==> config.mk <==
export PLATFORM = ihp-sg13g2
export DESIGN_NAME = nonce_buffer_reader_flat
export DESIGN_NICKNAME = d
export VERILOG_FILES = /design/src/rtl/bcminer_pkg.sv /design/src/rtl/nonce_buffer_reader_if.sv /design/src/rtl/nonce_fifo.sv /design/src/rtl/nonce_buffer_reader.sv /design/src/flat_wrapper.sv
export SDC_FILE = /design/constraint.sdc
export NUM_CORES = 1
export LEC_CHECK = 0
export CORE_MARGIN = 20
export CORE_UTILIZATION = 35
export DETAILED_ROUTE_END_ITERATION = 12
export DONT_BUFFER_PORTS = 1
export PLACE_DENSITY_LB_ADDON = 0.2
export SETUP_SLACK_MARGIN = 0.02
export SLEW_MARGIN = 25
export SYNTH_ARGS = -nofsm -noshare
export SYNTH_HDL_FRONTEND = slang
export SYNTH_SLANG_ARGS = --single-unit
==> constraint.sdc <==
create_clock -name clk -period 1.36 [get_ports clk]
set_input_delay 0.272 -clock clk [delete_from_list [all_inputs] [get_ports clk]]
set_output_delay 0.272 -clock clk [all_outputs]
set_load 0.01 [all_outputs]
==> src/rtl/bcminer_pkg.sv <==
// Shared bcminer types: nonce word, byte count and the nonce-buffer serializer states.
package bcminer_pkg;

  typedef logic [31:0] nonce_t;

  localparam int NONCE_BYTES = $bits(nonce_t) / 8;

  typedef enum logic [0:0] {
    NB_IDLE = 1'b0,
    NB_SEND = 1'b1
  } nb_state_e;

  // Width of a byte index; never zero, even for single-byte nonces.
  function automatic int idx_width(input int n);
    return (n > 1) ? $clog2(n) : 1;
  endfunction

endpackage

==> src/rtl/nonce_buffer_reader_if.sv <==
// Nonce-buffer bus: miner write side, host byte-stream read side and status.
// drop_cnt exists only when NONCE_BUF_STATS_EN is defined.
interface nonce_buffer_reader_if #(
  parameter int DEPTH   = 8,
  parameter int NONCE_W = 32
);
  localparam int LVL_W = $clog2(DEPTH) + 1;

  logic               wr_valid;
  logic [NONCE_W-1:0] wr_nonce;
  logic               wr_flush;
  logic               rd_ready;
  logic               rd_valid;
  logic [7:0]         rd_byte;
  logic               rd_last;
  logic               ovf_clear;
  logic               overflow;
  logic [LVL_W-1:0]   level;
`ifdef NONCE_BUF_STATS_EN
  logic [15:0]        drop_cnt;
`endif

  modport master (
    output wr_valid, wr_nonce, wr_flush, rd_ready, ovf_clear,
    input  rd_valid, rd_byte, rd_last, overflow, level
`ifdef NONCE_BUF_STATS_EN
    , input drop_cnt
`endif
  );

  modport slave (
    input  wr_valid, wr_nonce, wr_flush, rd_ready, ovf_clear,
    output rd_valid, rd_byte, rd_last, overflow, level
`ifdef NONCE_BUF_STATS_EN
    , output drop_cnt
`endif
  );

endinterface

==> src/rtl/nonce_fifo.sv <==
// Register FIFO for queued nonces with flush; full at DEPTH-1 because the
// serializer's shift register holds the remaining slot of buffer capacity.
module nonce_fifo #(
  parameter  int DEPTH = 8,
  parameter  int W     = 32,
  localparam int LVL_W = $clog2(DEPTH) + 1
) (
  input  logic             clk,
  input  logic             rst,
  input  logic             push,
  input  logic [W-1:0]     din,
  input  logic             pop,
  input  logic             flush,
  output logic [W-1:0]     dout,
  output logic             full,
  output logic             empty,
  output logic [LVL_W-1:0] level
);
  localparam int AW = $clog2(DEPTH);

  logic [W-1:0]     mem [DEPTH];
  logic [AW-1:0]    wr_ptr;
  logic [AW-1:0]    rd_ptr;
  logic [AW-1:0]    wr_idx;
  logic [LVL_W-1:0] count;
  logic             push_ok;
  logic             pop_ok;

  assign full    = (count == LVL_W'(DEPTH - 1));
  assign empty   = (count == '0);
  assign level   = count;
  assign dout    = mem[rd_ptr];
  assign pop_ok  = pop && !empty && !flush;
  // A push alongside flush always lands, as the sole entry at slot 0.
  assign push_ok = push && (flush || !full || pop_ok);
  assign wr_idx  = flush ? '0 : wr_ptr;

  always_ff @(posedge clk or negedge rst) begin
    if (!rst) begin
      wr_ptr <= '0;
      rd_ptr <= '0;
      count  <= '0;
    end else if (flush) begin
      rd_ptr <= '0;
      wr_ptr <= push ? AW'(1) : '0;
      count  <= push ? LVL_W'(1) : '0;
    end else begin
      if (push_ok) wr_ptr <= wr_ptr + 1'b1;
      if (pop_ok)  rd_ptr <= rd_ptr + 1'b1;
      case ({push_ok, pop_ok})
        2'b10:   count <= count + 1'b1;
        2'b01:   count <= count - 1'b1;
        default: count <= count;
      endcase
    end
  end

  always_ff @(posedge clk) begin
    if (push_ok) mem[wr_idx] <= din;
  end

endmodule

==> src/rtl/nonce_buffer_reader.sv <==
// Nonce buffer consumer: queues miner nonces, streams them MSB-first as bytes.
// Optional NONCE_BUF_STATS_EN adds a saturating dropped-nonce counter (drop_cnt).
module nonce_buffer_reader
  import bcminer_pkg::*;
#(
  parameter int DEPTH   = 8,
  parameter int NONCE_W = $bits(nonce_t)
) (
  input logic                  clk,
  input logic                  rst,
  nonce_buffer_reader_if.slave bus
);
  localparam int              NB       = NONCE_W / 8;
  localparam int              IW       = idx_width(NB);
  localparam int              LVL_W    = $clog2(DEPTH) + 1;
  localparam logic [IW-1:0]   LAST_IDX = IW'(NB - 1);

  nb_state_e          state_q;
  nb_state_e          state_d;
  logic [NONCE_W-1:0] shreg_q;
  logic [NONCE_W-1:0] fifo_dout;
  logic [IW-1:0]      idx_q;
  logic [LVL_W-1:0]   fifo_level;
  logic               fifo_full;
  logic               fifo_empty;
  logic               pop;
  logic               load;
  logic               shift;
  logic               drop;
  logic               overflow_q;

  nonce_fifo #(
    .DEPTH (DEPTH),
    .W     (NONCE_W)
  ) u_fifo (
    .clk   (clk),
    .rst   (rst),
    .push  (bus.wr_valid),
    .din   (bus.wr_nonce),
    .pop   (pop),
    .flush (bus.wr_flush),
    .dout  (fifo_dout),
    .full  (fifo_full),
    .empty (fifo_empty),
    .level (fifo_level)
  );

  always_ff @(posedge clk or negedge rst) begin
    if (!rst) state_q <= NB_IDLE;
    else      state_q <= state_d;
  end

  // Entries being discarded by a flush are never loaded into the serializer.
  always_comb begin
    state_d = state_q;
    pop     = 1'b0;
    load    = 1'b0;
    shift   = 1'b0;
    case (state_q)
      NB_IDLE: begin
        if (!fifo_empty && !bus.wr_flush) begin
          pop     = 1'b1;
          load    = 1'b1;
          state_d = NB_SEND;
        end
      end
      NB_SEND: begin
        if (bus.rd_ready) begin
          if (idx_q == LAST_IDX) begin
            if (!fifo_empty && !bus.wr_flush) begin
              pop  = 1'b1;
              load = 1'b1;
            end else begin
              state_d = NB_IDLE;
            end
          end else begin
            shift = 1'b1;
          end
        end
      end
      default: state_d = NB_IDLE;
    endcase
  end

  always_ff @(posedge clk or negedge rst) begin
    if (!rst) begin
      shreg_q <= '0;
      idx_q   <= '0;
    end else if (load) begin
      shreg_q <= fifo_dout;
      idx_q   <= '0;
    end else if (shift) begin
      shreg_q <= shreg_q << 8;
      idx_q   <= idx_q + 1'b1;
    end
  end

  // Drop only when the FIFO stays full through this cycle; flush makes room.
  assign drop = bus.wr_valid && !bus.wr_flush && fifo_full && !pop;

  always_ff @(posedge clk or negedge rst) begin
    if (!rst)               overflow_q <= 1'b0;
    else if (drop)          overflow_q <= 1'b1;
    else if (bus.ovf_clear) overflow_q <= 1'b0;
  end

`ifdef NONCE_BUF_STATS_EN
  logic [15:0] drop_cnt_q;

  always_ff @(posedge clk or negedge rst) begin
    if (!rst)                               drop_cnt_q <= '0;
    else if (bus.ovf_clear)                 drop_cnt_q <= drop ? 16'd1 : 16'd0;
    else if (drop && drop_cnt_q != 16'hFFFF) drop_cnt_q <= drop_cnt_q + 16'd1;
  end

  assign bus.drop_cnt = drop_cnt_q;
`endif

  assign bus.rd_valid = (state_q == NB_SEND);
  assign bus.rd_byte  = shreg_q[NONCE_W-1 -: 8];
  assign bus.rd_last  = (state_q == NB_SEND) && (idx_q == LAST_IDX);
  assign bus.level    = fifo_level;
  assign bus.overflow = overflow_q;

endmodule

==> src/flat_wrapper.sv <==
// flat-port wrapper written by rule: the top's interface ports become plain ports
module nonce_buffer_reader_flat import bcminer_pkg::*;
#(
  parameter int DEPTH   = 8,
  parameter int NONCE_W = $bits(nonce_t)
)
  (clk, rst, bus_wr_valid, bus_wr_nonce, bus_wr_flush, bus_rd_ready, bus_ovf_clear, bus_rd_valid, bus_rd_byte, bus_rd_last, bus_overflow, bus_level);
  nonce_buffer_reader_if #(.DEPTH(DEPTH), .NONCE_W(NONCE_W)) bus_i ();
  input logic clk;
  input logic rst;
  input wire logic [$bits(bus_i.wr_valid)-1:0] bus_wr_valid;
  input wire logic [$bits(bus_i.wr_nonce)-1:0] bus_wr_nonce;
  input wire logic [$bits(bus_i.wr_flush)-1:0] bus_wr_flush;
  input wire logic [$bits(bus_i.rd_ready)-1:0] bus_rd_ready;
  input wire logic [$bits(bus_i.ovf_clear)-1:0] bus_ovf_clear;
  output wire logic [$bits(bus_i.rd_valid)-1:0] bus_rd_valid;
  output wire logic [$bits(bus_i.rd_byte)-1:0] bus_rd_byte;
  output wire logic [$bits(bus_i.rd_last)-1:0] bus_rd_last;
  output wire logic [$bits(bus_i.overflow)-1:0] bus_overflow;
  output wire logic [$bits(bus_i.level)-1:0] bus_level;
  assign bus_i.wr_valid = bus_wr_valid;
  assign bus_i.wr_nonce = bus_wr_nonce;
  assign bus_i.wr_flush = bus_wr_flush;
  assign bus_i.rd_ready = bus_rd_ready;
  assign bus_i.ovf_clear = bus_ovf_clear;
  assign bus_rd_valid = bus_i.rd_valid;
  assign bus_rd_byte = bus_i.rd_byte;
  assign bus_rd_last = bus_i.rd_last;
  assign bus_overflow = bus_i.overflow;
  assign bus_level = bus_i.level;
  nonce_buffer_reader #(.DEPTH(DEPTH), .NONCE_W(NONCE_W)) u_core (.clk(clk), .rst(rst), .bus(bus_i));
endmodule
# Yosys cells after proc, flatten, opt, wreduce, memory -nomap -nowiden
# Memories as Yosys holds them, arrays and structs flattened.
# Cells that the tools add are included.
[totals]
word_cells = 65
n_memories = 1
reg_bits = 46
latchBits = 0
ram_bits = 256
input_bits = 38
romBits = 0
[memory_table]
columns = ["memory", "words", "width", "read_ports", "rd_clocked_by_memory_dff", "wr", "line_no", "rtl"]
rows = [
  ["u_core.u_fifo.mem", 8, 32, 1, 0, 1, "nonce_fifo.sv:21", "logic [W-1:0] mem [DEPTH];"],
]
[classes]
bitwise_logic = 1
magnitude_cmp = 0
n_shift = 0
eq_ne = 4
mux = 27
n_addsub = 5
reduce_logical = 20
div_mod_pow = 0
n_mul = 0
[op_table]
columns = ["cell", "n"]
rows = [
  ["2-to-1 mux 32 bit", 2],
  ["2-to-1 mux 3 bit", 5],
  ["2-to-1 mux 1 bit", 14],
  ["logical AND 1 bit", 8],
  ["case mux 4 bit (2 select lines)", 1],
  ["nonzero test 2 bit", 4],
  ["adder 3 x 1 -> 3 bit (second input constant)", 2],
  ["adder 4 x 1 -> 4 bit (second input constant)", 1],
  ["equality test 2 bit (second input constant)", 2],
  ["equality test 4 x 3 -> 1 bit (second input constant)", 1],
  ["zero test 1 bit", 4],
  ["zero test 4 bit", 1],
  ["2-to-1 mux 2 bit", 2],
  ["2-to-1 mux 4 bit", 1],
  ["case mux 1 bit (2 select lines)", 2],
  ["subtractor 4 x 1 -> 4 bit (second input constant)", 1],
  ["nonzero test 3 bit", 1],
  ["adder 2 x 1 -> 2 bit (second input constant)", 1],
  ["equality test 2 x 1 -> 1 bit (second input constant)", 1],
  ["logical OR 1 bit", 2],
  ["inverter 1 bit", 1],
]

# Depth between registers and ports, before layout
# Gate-level depths: netlist of run 1.
[logic_depth]
word_depth = 14
depth_mapped = 10

# Cells and area by module
# Synthesis of run 1 repeated with hierarchy kept, for this count alone.
[unflattened]
cells_unflattened = 930
hier_area_um2 = 25465.1
[by_module_without_submodules]
columns = ["module", "seq_area_each_um2", "cells_each", "n_inst", "area_per_inst_um2"]
rows = [
  ["nonce_fifo", 13031.0, 788, 1, 22244.5],
  ["nonce_buffer_reader", 1763.6, 142, 1, 3220.6],
]

# Worst setup path after synthesis of run 1
# Ideal clock, no wire load.
[synth_path]
path_kind = "reg-to-reg"
from = "reg u_core.u_fifo.count[2], in the netlist u_core.u_fifo.level[2]"
to = "mem u_core.u_fifo.mem[0][10]"
synth_period_minus_slack_ns = 1.298
setup_slack_ns = 0.062
path_stages_with_launch = 9
arrival_time_ns = 1.176
cell_sequence = "dfrbpq_1 -> buf_16 -> nand3_1 -> nor3_2 -> a21oi_2 -> o21ai_1 -> buf_8 -> buf_16 -> mux2_1"
[synth_between]
elab_chain_cells = 13
word_cells_on_any_way = 16
[synth_lines]
columns = ["element", "line_no", "rtl"]
rows = [
  ["start: declaration", "nonce_fifo.sv:25", "logic [LVL_W-1:0] count;"],
  ["start signal: assignment", "nonce_fifo.sv:46", "count <= push ? LVL_W'(1) : '0;"],
  ["start signal: assignment", "nonce_fifo.sv:51", "2'b10: count <= count + 1'b1;"],
  ["start signal: assignment", "nonce_fifo.sv:52", "2'b01: count <= count - 1'b1;"],
  ["zero test 4 bit", "nonce_fifo.sv:30", "assign empty = (count == '0);"],
  ["zero test 1 bit", "nonce_fifo.sv:33, nonce_buffer_reader.sv:61, nonce_buffer_reader.sv:70", ""],
  ["logical AND 1 bit", "nonce_buffer_reader.sv:61, nonce_buffer_reader.sv:70", ""],
  ["2-to-1 mux 1 bit", "nonce_buffer_reader.sv:61, nonce_buffer_reader.sv:70", ""],
  ["2-to-1 mux 1 bit", "nonce_buffer_reader.sv:69", "if (idx_q == LAST_IDX) begin"],
  ["2-to-1 mux 1 bit", "nonce_buffer_reader.sv:68", "if (bus.rd_ready) begin"],
  ["case mux 1 bit (2 select lines)", "nonce_buffer_reader.sv:59", "case (state_q)"],
  ["logical AND 1 bit (2 in series)", "nonce_fifo.sv:33", "assign pop_ok = pop && !empty && !flush;"],
  ["logical OR 1 bit *", "nonce_fifo.sv:35", "assign push_ok = push && (flush || !full || pop_ok);"],
  ["logical AND 1 bit *", "nonce_fifo.sv:35", ""],
  ["2-to-1 mux 1 bit *", "nonce_fifo.sv:59", "if (push_ok) mem[wr_idx] <= din;"],
  ["2-to-1 mux 1 bit (not written as such) *", "nonce_fifo.sv:59", ""],
  ["end: declaration", "nonce_fifo.sv:21", ""],
]
# Every way passes the cells marked *; elsewhere a longest branch is shown, timed or not.

# Final worst setup path of run 1
[layout_path]
from = "reg u_core.u_fifo.count[2], in the netlist u_core.u_fifo.level[2]"
to = "mem u_core.u_fifo.mem[6][19]"
# The elaborated chain is that of the path after synthesis.

==> results of run 1 <==
==> cell usage after synthesis (all sizes together), types with 2 or more instances <==
cell,count
nand2,31
xnor2,3
nand3,19
xor2,3
dfrbpq,302
a21o,2
and3,6
mux2,283
nand4,2
a221oi,5
nor2,21
a21oi,49
buf,118
nor2b,25
nand2b,4
and2,11
mux4,64
o21ai,32
nor3,4
inv,6
==> through the flow <==
step | utilization | cell area [sq um] | worst slack, ns
2_1_floorplan | - | 28000 | 0.0624
3_3_place_gp | 0.385 | 28200 | 0.0156
3_5_place_dp | 0.385 | 28200 | 0.00340
4_1_cts | 0.414 | 30300 | 0.0203
5_1_grt | 0.417 | 30500 | -0.00493
6_report | 0.417 | 30500 | 0.0894
==> cell type report <==
class	instances	share of cell area
clock buffer	49	0.0664
clock inverter	1	0.000238
inverter	6	0.00107
multi-input combinational	568	0.315
sequential	302	0.485
tie	256	0.0608
timing repair buffer	145	0.0715
==> layer usage <==
layer,track usage,vias to the layer above,part of all wire
Metal5,0,-,0
Metal1,-,4304,-
Metal3,0.107,31,0.50
Metal2,0.129,3574,0.50
Metal4,0,0,0.0024
==> registers in the layout, indices dropped and copies added, names as in the netlist <==
signal	flops
u_core.u_fifo.mem	256
u_core.shreg_q	32
u_core.bus.overflow	1
u_core.u_fifo.rd_ptr	3
u_core.u_fifo.wr_ptr	3
u_core.bus.rd_valid	1
u_core.idx_q	2
u_core.u_fifo.level	4
==> worst reg2reg max path, stage delays in order, from the launching register on <==
cell and delay, ns:
dfrbpq_1 0.18, nand3_1 0.13, nor3_2 0.11, buf_8 0.11, nand2_2 0.08, nand4_1 0.07, buf_2 0.10, buf_4 0.11
buf_8 0.10, mux2_1 0.16
==> cells by family after synthesis <==
logic type / Yosys count / share of synthesized area
AO/OA/AOI/OAI: 89 / 0.0327
XOR/XNOR: 6 / 0.00333
buffers and inverters: 124 / 0.0655
flip-flops: 302 / 0.566
multiplexers: 347 / 0.290
other: 1 / 0.000278
AND/OR/NAND/NOR: 126 / 0.0420
==> power by group <==
part	internal (mW)	switching, mW
Combinational	2.72	1.66
Clock	4.75	2.59
Sequential	14.8	0.765
Total	22.2	5.02
==> timing repair <==
| action | CTS | global route |
|---|---|---|
| setup buffers | 4 | 8 |
| setup endpoints to repair | 7 | 172 |
| resized for setup | 1 | 19 |
| hold buffers | 2 | 0 |
| endpoints found under the hold margin | 5 | 0 |
| pin swaps | 0 | 6 |
==> final timing paths <==
check                                  startpoint                  endpoint  slack [ns]  cells after the start
min reg2reg                     u_core.shreg_q[0]         u_core.shreg_q[0]        0.29                      2
min                                  bus_wr_flush    u_core.u_fifo.level[0]        0.04                      1
max reg2reg                u_core.u_fifo.level[2]  u_core.u_fifo.mem[6][19]        0.09                      9
min in group asynchronous                     rst       u_core.bus.overflow        0.06                      0
max in group asynchronous                     rst        u_core.shreg_q[20]        1.25                      0
max                        u_core.u_fifo.level[2]  u_core.u_fifo.mem[6][19]        0.09                      9
==> metrics.md, run 1 <==
| Metric | Value |
|---|---|
| Outcome | `finished clean` |
| CP top delay family | `buffers and inverters` |
| Critical path type | `reg -> reg` |
| Slowest CP cell | `dfrbpq_1` |
| Max Fanout on Critical Path | `8` |
| Hold Vio Cnt, Final | `0` |
| Worst hold slack | `0.0383 ns` |
| Hold Crit Class | `in -> reg` |
| GRT overflow | `0` |
| Commonest non-fill, non-tap cell in the layout | `dfrbpq_1` |
| Post-Route Setup TNS | `0 ns` |
| Routed WL per cell | `33.1 um` |
| Initial antenna violation count | `0` |
| Wire length on Metal2 | `21900 um` |
| FF+latch area | `0.0148 sq mm` |
| Setup-failing EPs final | `0` |
| Drt drc | `0` |
| Worst Setup Start Kind | `register` |
| Root Buffer | `buf_8` |
| Final cell count without fillers | `1327` |
| Crit path largest cell delay | `0.18 ns` |
| Max clock buf depth | `3` |
| Metal3 Wirelength | `21900 um` |
| Initial Utilization | `0.357` |
| Power density cells | `892 mW/mm^2` |
| Clock skew | `0.00726 ns` |
| Drt via density | `5.96` |
| Port bufs | `0` |
| Worst vdd ir | `26200 uV` |
| Ant. Diodes | `0` |
| Seq/Total Area, Yosys | `0.566` |
| Max-slew headroom | `0.860` |
| Share of the synthesized area in the top cell type | `0.566` |
| Cell Chain, Critical Path | `nand3_1 -> nor3_2 -> buf_8 -> nand2_2 -> nand4_1 -> buf_2 -> buf_4 -> buf_8 -> mux2_1` |
| First-pass GRT wire length | `66300 um` |
| Drt initial violations | `211` |
| Unrepaired setup endpoints after global routing | `true` |
| Max-Cap Viols | `0` |
| Well Taps | `0` |
| Horiz. Die Dim | `313 um` |
| Area of the multi-input gates | `0.00963 sq mm` |
| Yosys cell types | `33` |
| Core area | `0.0732 sq mm` |
| H-tree depth | `3` |
| Most frequent cells in the layout | `301 x dfrbpq_1, 281 x mux2_1, 256 x tiehi` |
| Share of layout cells above drive strength 1 | `0.117` |
| TritonRoute pass-1 iters | `4` |
| Final WL | `43900 um` |
| Total Power | `27.2 mW` |
| Max-fanout violation count | `0` |
| Fillers | `4190` |
| Synth Flop Type | `dfrbpq_1` |
| Half-perimeter wire length after detailed placement | `31800 um` |
| Final net count | `1364` |
| Cells after DPL | `1263` |
| Slew Viols, Final | `0` |
| GRT Total Usage | `0.0586` |
| Crit share post-route | `0.934` |
| Yosys top cell by area | `dfrbpq_1` |
| CTS tree | `done` |
| Chip Height | `313 um` |
| Worst-path clk slew | `0.03 ns` |
| Clock latency on the worst-skew pair | `0.32 ns` |
| Most frequent CP cell | `buf_8` |
| LEAKAGE | `2890 nW` |
| Worst slew pin tran | `0.352 ns` |
| Max Freq | `787 MHz` |
| Number of synthesis warnings | `1` |
| DR vias | `7909` |
| Die area | `0.0981 sq mm` |
| CP Data Required Time | `1.55 ns` |
| Syn-to-layout area delta | `16.9%` |
| I/O pin count | `53` |
| Worst endpoint data arrival time | `1.46 ns` |
| Vias in the first global route | `8835` |
| Seq cells post-synth | `302` |
| Post-Synthesis Cell Area | `0.0261 sq mm` |
| Clock sink total | `302` |
| Final min period | `1.27 ns` |
| Pin count of the biggest net entering global routing | `47` |
| Row cnt | `71` |
| CTS Buf Count | `47` |
| Crit path capture type | `register` |
| RePlAce Congestion | `0.471` |
| Routed Antenna Nets | `0` |
| Metal4 WL | `106 um` |
| Mapped Cells | `995` |
| Syn Area/Cell | `26.3 sq um` |
| Crit path buffers/inverters | `4` |
| Top cells by area, synth | `dfrbpq_1 57%, mux2_1 20%, mux4_1 9.3%` |
Note: power is estimated with default switching activity, not from simulation.
==> inputs of run 2 (changes only) <==
- SYNTH_HIERARCHICAL: unset -> 1
- clock period: 1.36 -> 1 ns (I/O delays scaled with it)
==> run 2 against run 1 <==
The flow now finishes with violations (negative hold slack, negative setup slack). Register-to-register slack worse by 0.70 ns. Non-clock buffer count grew 77. Clock skew rose by 0.0036 ns. Clock-buffer cell count did not move. Via count down 0.24%. Largest power group unchanged.
==> metrics.md, run 2 <==
| Metric | Value |
|---|---|
| Port bufs | `0 (unchanged)` |
| Most frequent cells in the layout | `337 x mux2_1, 299 x dfrbpq_1, 256 x tiehi` |
| CTS tree | `done` |
| Crit path largest cell delay | `0.18 ns (about the same)` |
| Commonest non-fill, non-tap cell in the layout | `mux2_1` |
| LEAKAGE | `2690 nW (-6.9%)` |
| CP Data Required Time | `1.20 ns (-0.35 ns)` |
| Seq pwr share | `0.574 (+0.004)` |
| Clock skew | `0.0109 ns (+0.00365 ns)` |
| Row cnt | `70 (-1.4%)` |
| Worst vdd ir | `11000 uV (-58%)` |
| Unrepaired setup endpoints after global routing | `true` |
| Ant. Diodes | `0 (unchanged)` |
| Syn-to-layout area delta | `29.5%` |
| Crit path capture type | `register` |
| Clock latency on the worst-skew pair | `0.32 ns (about the same)` |
| First-pass GRT wire length | `69100 um (+4.2%)` |
| Max-slew headroom | `0.897 (+0.0377)` |
| Power share of the clock group | `0.270 (about the same)` |
| Routed WL per cell | `34.3 um (+3.7%)` |
| Core area | `0.0713 sq mm (-2.6%)` |
| Number of synthesis warnings | `5 (+4)` |
| Initial Utilization | `0.357 (about the same)` |
| Slew Viols, Final | `0 (unchanged)` |
| Top cells by area, synth | `dfrbpq_1 58%, mux2_1 24%, mux4_1 9.6%` |
| Crit path buffers/inverters | `4 (unchanged)` |
| Worst Setup Start Kind | `register` |
| Critical path type | `reg -> reg` |
| Drt initial violations | `266 (+26%)` |
| Int Power | `30.5 mW (+37%)` |
| Most frequent CP cell | `nand3_1` |
| Final setup margin | `-0.610 ns (-0.699 ns)` |
| CTS Buf Count | `47 (unchanged)` |
| Seq cells post-synth | `302 (unchanged)` |
| Max clock buf depth | `3 (unchanged)` |
| Horiz. Die Dim | `310 um (-1.1%)` |
| Switching Fraction | `0.176 (-0.00794)` |
| Cell Chain, Critical Path | `nand3_1 -> buf_4 -> a21oi_2 -> nor2b_2 -> nand4_1 -> nand3_1 -> nor4_2 -> buf_2 -> buf_16 -> buf_1 -> mux2_1` |
| Hold Crit Class | `in -> async` |
| Yosys top cell by area | `dfrbpq_1` |
| Routed Antenna Nets | `0 (unchanged)` |
| Most frequent cell after synthesis | `mux2_1` |
| Worst hold slack | `-0.00402 ns (-0.0423 ns)` |
| Max Fanout on Critical Path | `6 (-2)` |
| H-tree depth | `3 (unchanged)` |
| Chip Height | `310 um (-1.1%)` |
| Max Freq | `621 MHz (-21%)` |
| Drt drc | `0 (unchanged)` |
| Pin count of the biggest net entering global routing | `46 (-2.1%)` |
| Seq/Total Area, Yosys | `0.581 (+0.0148)` |
| Post-Synthesis Cell Area | `0.0255 sq mm (-2.5%)` |
| Slowest CP cell | `dfrbpq_1` |
| Pre-CTS WS | `-0.760 ns (-0.763 ns)` |
| Share of the synthesized area in the top cell type | `0.581 (+0.0148)` |
| Well Taps | `0 (unchanged)` |
| Final min period | `1.61 ns (+0.339 ns)` |
| Max reg flops | `256 (unchanged)` |
| GRT Total Usage | `0.0628 (+0.00426)` |
| Root Buffer | `buf_8` |
| Clock sink total | `302 (unchanged)` |
| Max-Cap Viols | `0 (unchanged)` |
| Final WL | `46300 um (+5.5%)` |
| Initial antenna violation count | `0 (unchanged)` |
| GRT overflow | `0 (unchanged)` |
| Worst endpoint data arrival time | `1.81 ns (+0.35 ns)` |
| I/O pin count | `53 (unchanged)` |
| Crit share post-route | `1.61 (+0.676)` |
| Vias in the first global route | `8926 (+1.0%)` |
| Drt via density | `5.84 (-1.9%)` |
| Max-fanout violation count | `0 (unchanged)` |
| Worst slew pin tran | `0.258 ns (-0.0945 ns)` |
| Hold Vio Cnt, Final | `4 (+4)` |
| Final Cell Area | `0.0330 sq mm (+8.0%)` |
| Switching power | `6.53 mW (+30%)` |
| Share of layout cells above drive strength 1 | `0.134 (+0.0173)` |
| Die area | `0.0959 sq mm (-2.2%)` |
| Biggest register | `u_core/u_fifo/mem` |
| Power density cells | `1120 mW/mm^2 (+26%)` |
| Mapped Cells | `930 (-6.5%)` |
| TritonRoute pass-1 iters | `4 (unchanged)` |
| Outcome | `complete, but fails checks` |
| Fin util | `0.463 (+0.0456)` |
| Failing checks | `negative hold slack, negative setup slack` |
| Comb power frac | `0.156 (-0.005)` |
| Post-synth top cells | `337 x mux2_1, 302 x dfrbpq_1, 69 x buf_1` |
| Half-perimeter wire length after detailed placement | `33000 um (+3.7%)` |
| Synth Flop Type | `dfrbpq_1` |
| R2r setup slk | `-0.61 ns (-0.70 ns)` |
| Final net count | `1387 (+1.7%)` |
| Worst-path clk slew | `0.03 ns (about the same)` |
| RePlAce Congestion | `0.482 (+2.3%)` |
| Placed Area | `0.0289 sq mm (+2.7%)` |
| Post-Route Setup TNS | `-154.47 ns (-154.47 ns)` |
| Setup-failing EPs final | `303 (+303)` |
| Yosys cell types | `31 (-6.1%)` |
| CP top delay family | `simple AND/OR/NAND/NOR gates` |
| Syn Area/Cell | `27.4 sq um (+4.3%)` |
| DR vias | `7890 (-0.24%)` |
==> run 2: changes by cell type after synthesis, moves of 8 or more <==
cell     before  now
buf_2        15   23
a21oi_1      47    7
o21ai_1      32   15
buf_8        25   11
and2_1       11    3
nand3_1      19   11
mux2_1      281  337
buf_16        9    0
nor2b_1      25    0
==> run 2: area by class of cell <==
type,count,area (sq um)
flip-flops and latches,302,14800
clock buffers,49,2030
inverters,6,32.7
repair buffers,222,4620
clock inverters,1,7.26
multi-input cells,514,9640
tie cells,256,1860
fillers,3874,38300
==> run 2: worst paths after layout <==
kind	start	to	cells past startpoint
max	u_core/idx_q[0]	u_core/u_fifo/mem[2][27]	11
min	rst	u_core/u_fifo/rd_ptr[0]	0
max reg2reg	u_core/idx_q[0]	u_core/u_fifo/mem[2][27]	11
min reg2reg	u_core/shreg_q[7]	u_core/shreg_q[7]	2
max in group asynchronous	rst	u_core/u_fifo/wr_ptr[1]	1
min in group clk	bus_wr_nonce[10]	u_core/u_fifo/mem[1][10]	1
==> run 2: through the flow <==
step	hold WS [ns]	std cells	total power, mW
2_1_floorplan	0.272	1185	25.7
3_3_place_gp	0.269	1227	26.8
3_5_place_dp	0.265	1227	26.9
4_1_cts	-0.0178	1336	37.2
5_1_grt	-0.0273	1350	38.3
6_report	-0.00402	1350	37.0
==> run 2: power by group through the flow <==
stage	registers (mW)	clock network (mW)	logic [mW]
floorplan	20.9	0	4.76
global placement	21.4	0	5.44
detailed placement	21.4	0	5.49
CTS	21.3	10.2	5.79
global route	21.5	10.6	6.26
finish	21.2	10.0	5.78
==> run 2: cells by family after synthesis <==
kind of cell    Yosys count  share of synthesized area
xor+xnor                  5                    0.00285
simple gates             84                     0.0296
other cells               1                   0.000285
compound gates           24                    0.00883
mux                     401                      0.336
flops                   302                      0.581
buf+inv                 113                     0.0416
==> run 2: per-layer routing <==
| metal | global-route usage | vias up | routed length (um) |
|---|---|---|---|
| Metal1 | - | 4281 | - |
| Metal2 | 0.152 | 3568 | 25300 |
| Metal3 | 0.104 | 41 | 20700 |
| Metal4 | 0 | 0 | 256 |
| Metal5 | 0 | - | 0 |
==> run 2: timing repair <==
item	CTS	global route
pin swaps	6	9
hold buffers	43	7
endpoints found under the hold margin	253	27
resized for setup	61	19
cloned	0	0
setup buffers	17	10
endpoints found under the setup margin	304	305
==> run 2: worst register-to-register path, stage delays in order (launching register included) <==
cell	delay [ns]
dfrbpq_1	0.18
nand3_1	0.18
buf_4	0.14
a21oi_2	0.08
nor2b_2	0.04
nand4_1	0.08
nand3_1	0.15
nor4_2	0.16
buf_2	0.14
buf_16	0.09
buf_1	0.10
mux2_1	0.17
==> inputs of run 3 (changes only) <==
- CORE_UTILIZATION: 35 -> 45
==> run 3 against run 2 <==
Clock power hardly changed. The run ends with negative setup slack unresolved. Sequential power hardly changed. Global-route usage is 1.2 points higher. Worst setup slack better by 0.12 ns. Combinational power is 2% higher. First-iteration DRC count is 2.3% lower. Largest cell class unchanged. Clock skew is 0.0047 ns lower. Die area is 20% lower. Maximum frequency is 7.9% higher. Non-clock buffer count is 46 higher. Final area is 1.5% higher.
==> metrics.md, run 3 (synthesis gave the netlist of run 2 again) <==
| Metric | Value |
|---|---|
| Outcome | `complete, but fails checks` |
| Failing checks | `negative setup slack` |
| Crit path capture type | `register` |
| Crit path largest cell delay | `0.19 ns (about the same)` |
| Worst endpoint data arrival time | `1.67 ns (-0.14 ns)` |
| I/O pin count | `53 (unchanged)` |
| Crit share post-route | `1.49 (-0.118)` |
| Max Fanout on Critical Path | `8 (+2)` |
| Final net count | `1433 (+3.3%)` |
| Core area | `0.0557 sq mm (-22%)` |
| Hold Vio Cnt, Final | `0 (-4)` |
| Max-fanout violation count | `0 (unchanged)` |
| Die area | `0.0772 sq mm (-20%)` |
| Worst vdd ir | `27100 uV (+150%)` |
| Clock latency on the worst-skew pair | `0.30 ns (-0.02 ns)` |
| Final Cell Area | `0.0335 sq mm (+1.5%)` |
| GRT Total Usage | `0.0752 (+0.0124)` |
| Max clock buf depth | `3 (unchanged)` |
| Routed WL per cell | `32.4 um (-5.6%)` |
| Max-Cap Viols | `0 (unchanged)` |
| Clock skew | `0.00617 ns (-0.00473 ns)` |
| DR vias | `8101 (+2.7%)` |
| Slowest CP cell | `dfrbpq_2` |
| Drt via density | `5.80 (-0.71%)` |
| Most frequent CP cell | `nor4_2` |
| Setup-failing EPs final | `300 (-0.99%)` |
| Max reg flops | `256 (unchanged)` |
| H-tree depth | `3 (unchanged)` |
| Crit. Startpoint | `u_core/u_fifo/level[2]` |
| Drt drc | `0 (unchanged)` |
| Pin count of the biggest net entering global routing | `47 (+2.2%)` |
| Max-slew headroom | `0.926 (+0.0286)` |
| TritonRoute pass-1 iters | `4 (unchanged)` |
| Biggest register | `u_core/u_fifo/mem` |
| Unrepaired setup endpoints after global routing | `true` |
| CTS tree | `done` |
| Max Freq | `670 MHz (+7.9%)` |
| Row cnt | `62 (-11%)` |
| Well Taps | `0 (unchanged)` |
| Final min period | `1.49 ns (-0.118 ns)` |
| Drt initial violations | `260 (-2.3%)` |
| Most frequent cells in the layout | `337 x mux2_1, 297 x dfrbpq_1, 256 x tiehi` |
| Critical path type | `reg -> reg` |
| Crit path buffers/inverters | `4 (unchanged)` |
| CP top delay family | `simple AND/OR/NAND/NOR gates` |
| Horiz. Die Dim | `278 um (-10%)` |
| CTS Buf Count | `47 (unchanged)` |
| Vias in the first global route | `9114 (+2.1%)` |
| Slew Viols, Final | `0 (unchanged)` |
| Initial Utilization | `0.457 (+0.0999)` |
| Final WL | `45200 um (-2.4%)` |
| Power density cells | `1110 mW/mm^2 (-1.4%)` |
| CP Data Required Time | `1.18 ns (-0.02 ns)` |
| Chip Height | `278 um (-10%)` |
| Final setup margin | `-0.492 ns (+0.118 ns)` |
| Hold Crit Class | `in -> async` |
| GRT overflow | `0 (unchanged)` |
| Worst slew pin tran | `0.186 ns (-0.0716 ns)` |
| Placed Area | `0.0287 sq mm (-0.89%)` |
| Initial antenna violation count | `0 (unchanged)` |
| Ant. Diodes | `0 (unchanged)` |
| Share of layout cells above drive strength 1 | `0.137 (+0.00275)` |
| RePlAce Congestion | `0.466 (-3.3%)` |
| Root Buffer | `buf_8` |
| Port bufs | `0 (unchanged)` |
| Reg-to-Reg Start | `u_core/u_fifo/level[2]` |
| Worst Setup Start Kind | `register` |
| Commonest non-fill, non-tap cell in the layout | `mux2_1` |
| First-pass GRT wire length | `66900 um (-3.2%)` |
| Half-perimeter wire length after detailed placement | `30700 um (-7.0%)` |
| Clock sink total | `302 (unchanged)` |
| Worst hold slack | `0.00589 ns (+0.00991 ns)` |
| Cell Chain, Critical Path | `nor4_2 -> or2_1 -> a21oi_2 -> nor2b_2 -> nand4_1 -> buf_2 -> nand3_1 -> buf_1 -> nor4_2 -> buf_8 -> buf_16 -> mux2_1` |
| Worst-path clk slew | `0.03 ns (about the same)` |
| Syn-to-layout area delta | `31.5%` |
| LEAKAGE | `1700 nW (-37%)` |
| Routed Antenna Nets | `0 (unchanged)` |
==> run 3: final timing paths <==
kind / end / slack [ns] / depth (start not counted)
max in group asynchronous: u_core/shreg_q[24] / 0.94 / 0
worst max register to register: u_core/u_fifo/mem[2][18] / -0.49 / 12
worst max-delay path: u_core/u_fifo/mem[2][18] / -0.49 / 12
worst min-delay path: u_core/u_fifo/wr_ptr[0] / 0.006 / 0
min in group clk: u_core/u_fifo/mem[7][30] / 0.03 / 1
worst min register to register: u_core/shreg_q[5] / 0.29 / 2
==> run 3: per-layer routing <==
metal   wire (um)  up-vias  share of wire  global-route usage
Metal1          -     4370              -                   -
Metal2      23500     3661           0.52               0.175
Metal3      21100       68           0.47               0.130
Metal4        587        2          0.013                   0
Metal5          5        -        0.00011                   0
==> run 3: timing repair <==
| action | 4_1_cts | 5_1_grt |
|---|---|---|
| setup buffers | 28 | 8 |
| hold buffers | 43 | 51 |
| pin swaps | 13 | 9 |
| resized for setup | 81 | 21 |
| endpoints found under the hold margin | 63 | 123 |
| cloned | 0 | 0 |
| setup endpoints to repair | 300 | 302 |
==> run 3: where the power goes <==
group / internal, mW / switching (mW)
clock: 6.46 / 3.47
combinational: 3.99 / 1.89
sequential: 20.2 / 1.05
total: 30.6 / 6.40
==> run 3: area by class of cell <==
type | count | area, sq um
sequential | 302 | 14800
tie | 256 | 1860
fill | 2565 | 22200
clock inverter | 1 | 7.26
timing repair buffer | 268 | 5110
inverter | 6 | 34.5
multi-input combinational | 514 | 9640
clock buffer | 49 | 2030
==> run 3: per-stage QoR <==
| step | std cells | TNS (ns) | power, mW | setup WS (ns) | util |
|---|---|---|---|---|---|
| after CTS | 1345 | -127.17 | 37.1 | -0.523 | 0.582 |
| after floorplan | 1185 | -188.71 | 25.7 | -0.901 | - |
| final | 1396 | -119.77 | 37.0 | -0.492 | 0.601 |
| after global placement | 1226 | -136.41 | 26.6 | -0.621 | 0.515 |
| after detailed placement | 1226 | -142.79 | 26.7 | -0.648 | 0.515 |
| after global routing | 1396 | -150.45 | 38.3 | -0.622 | 0.601 |
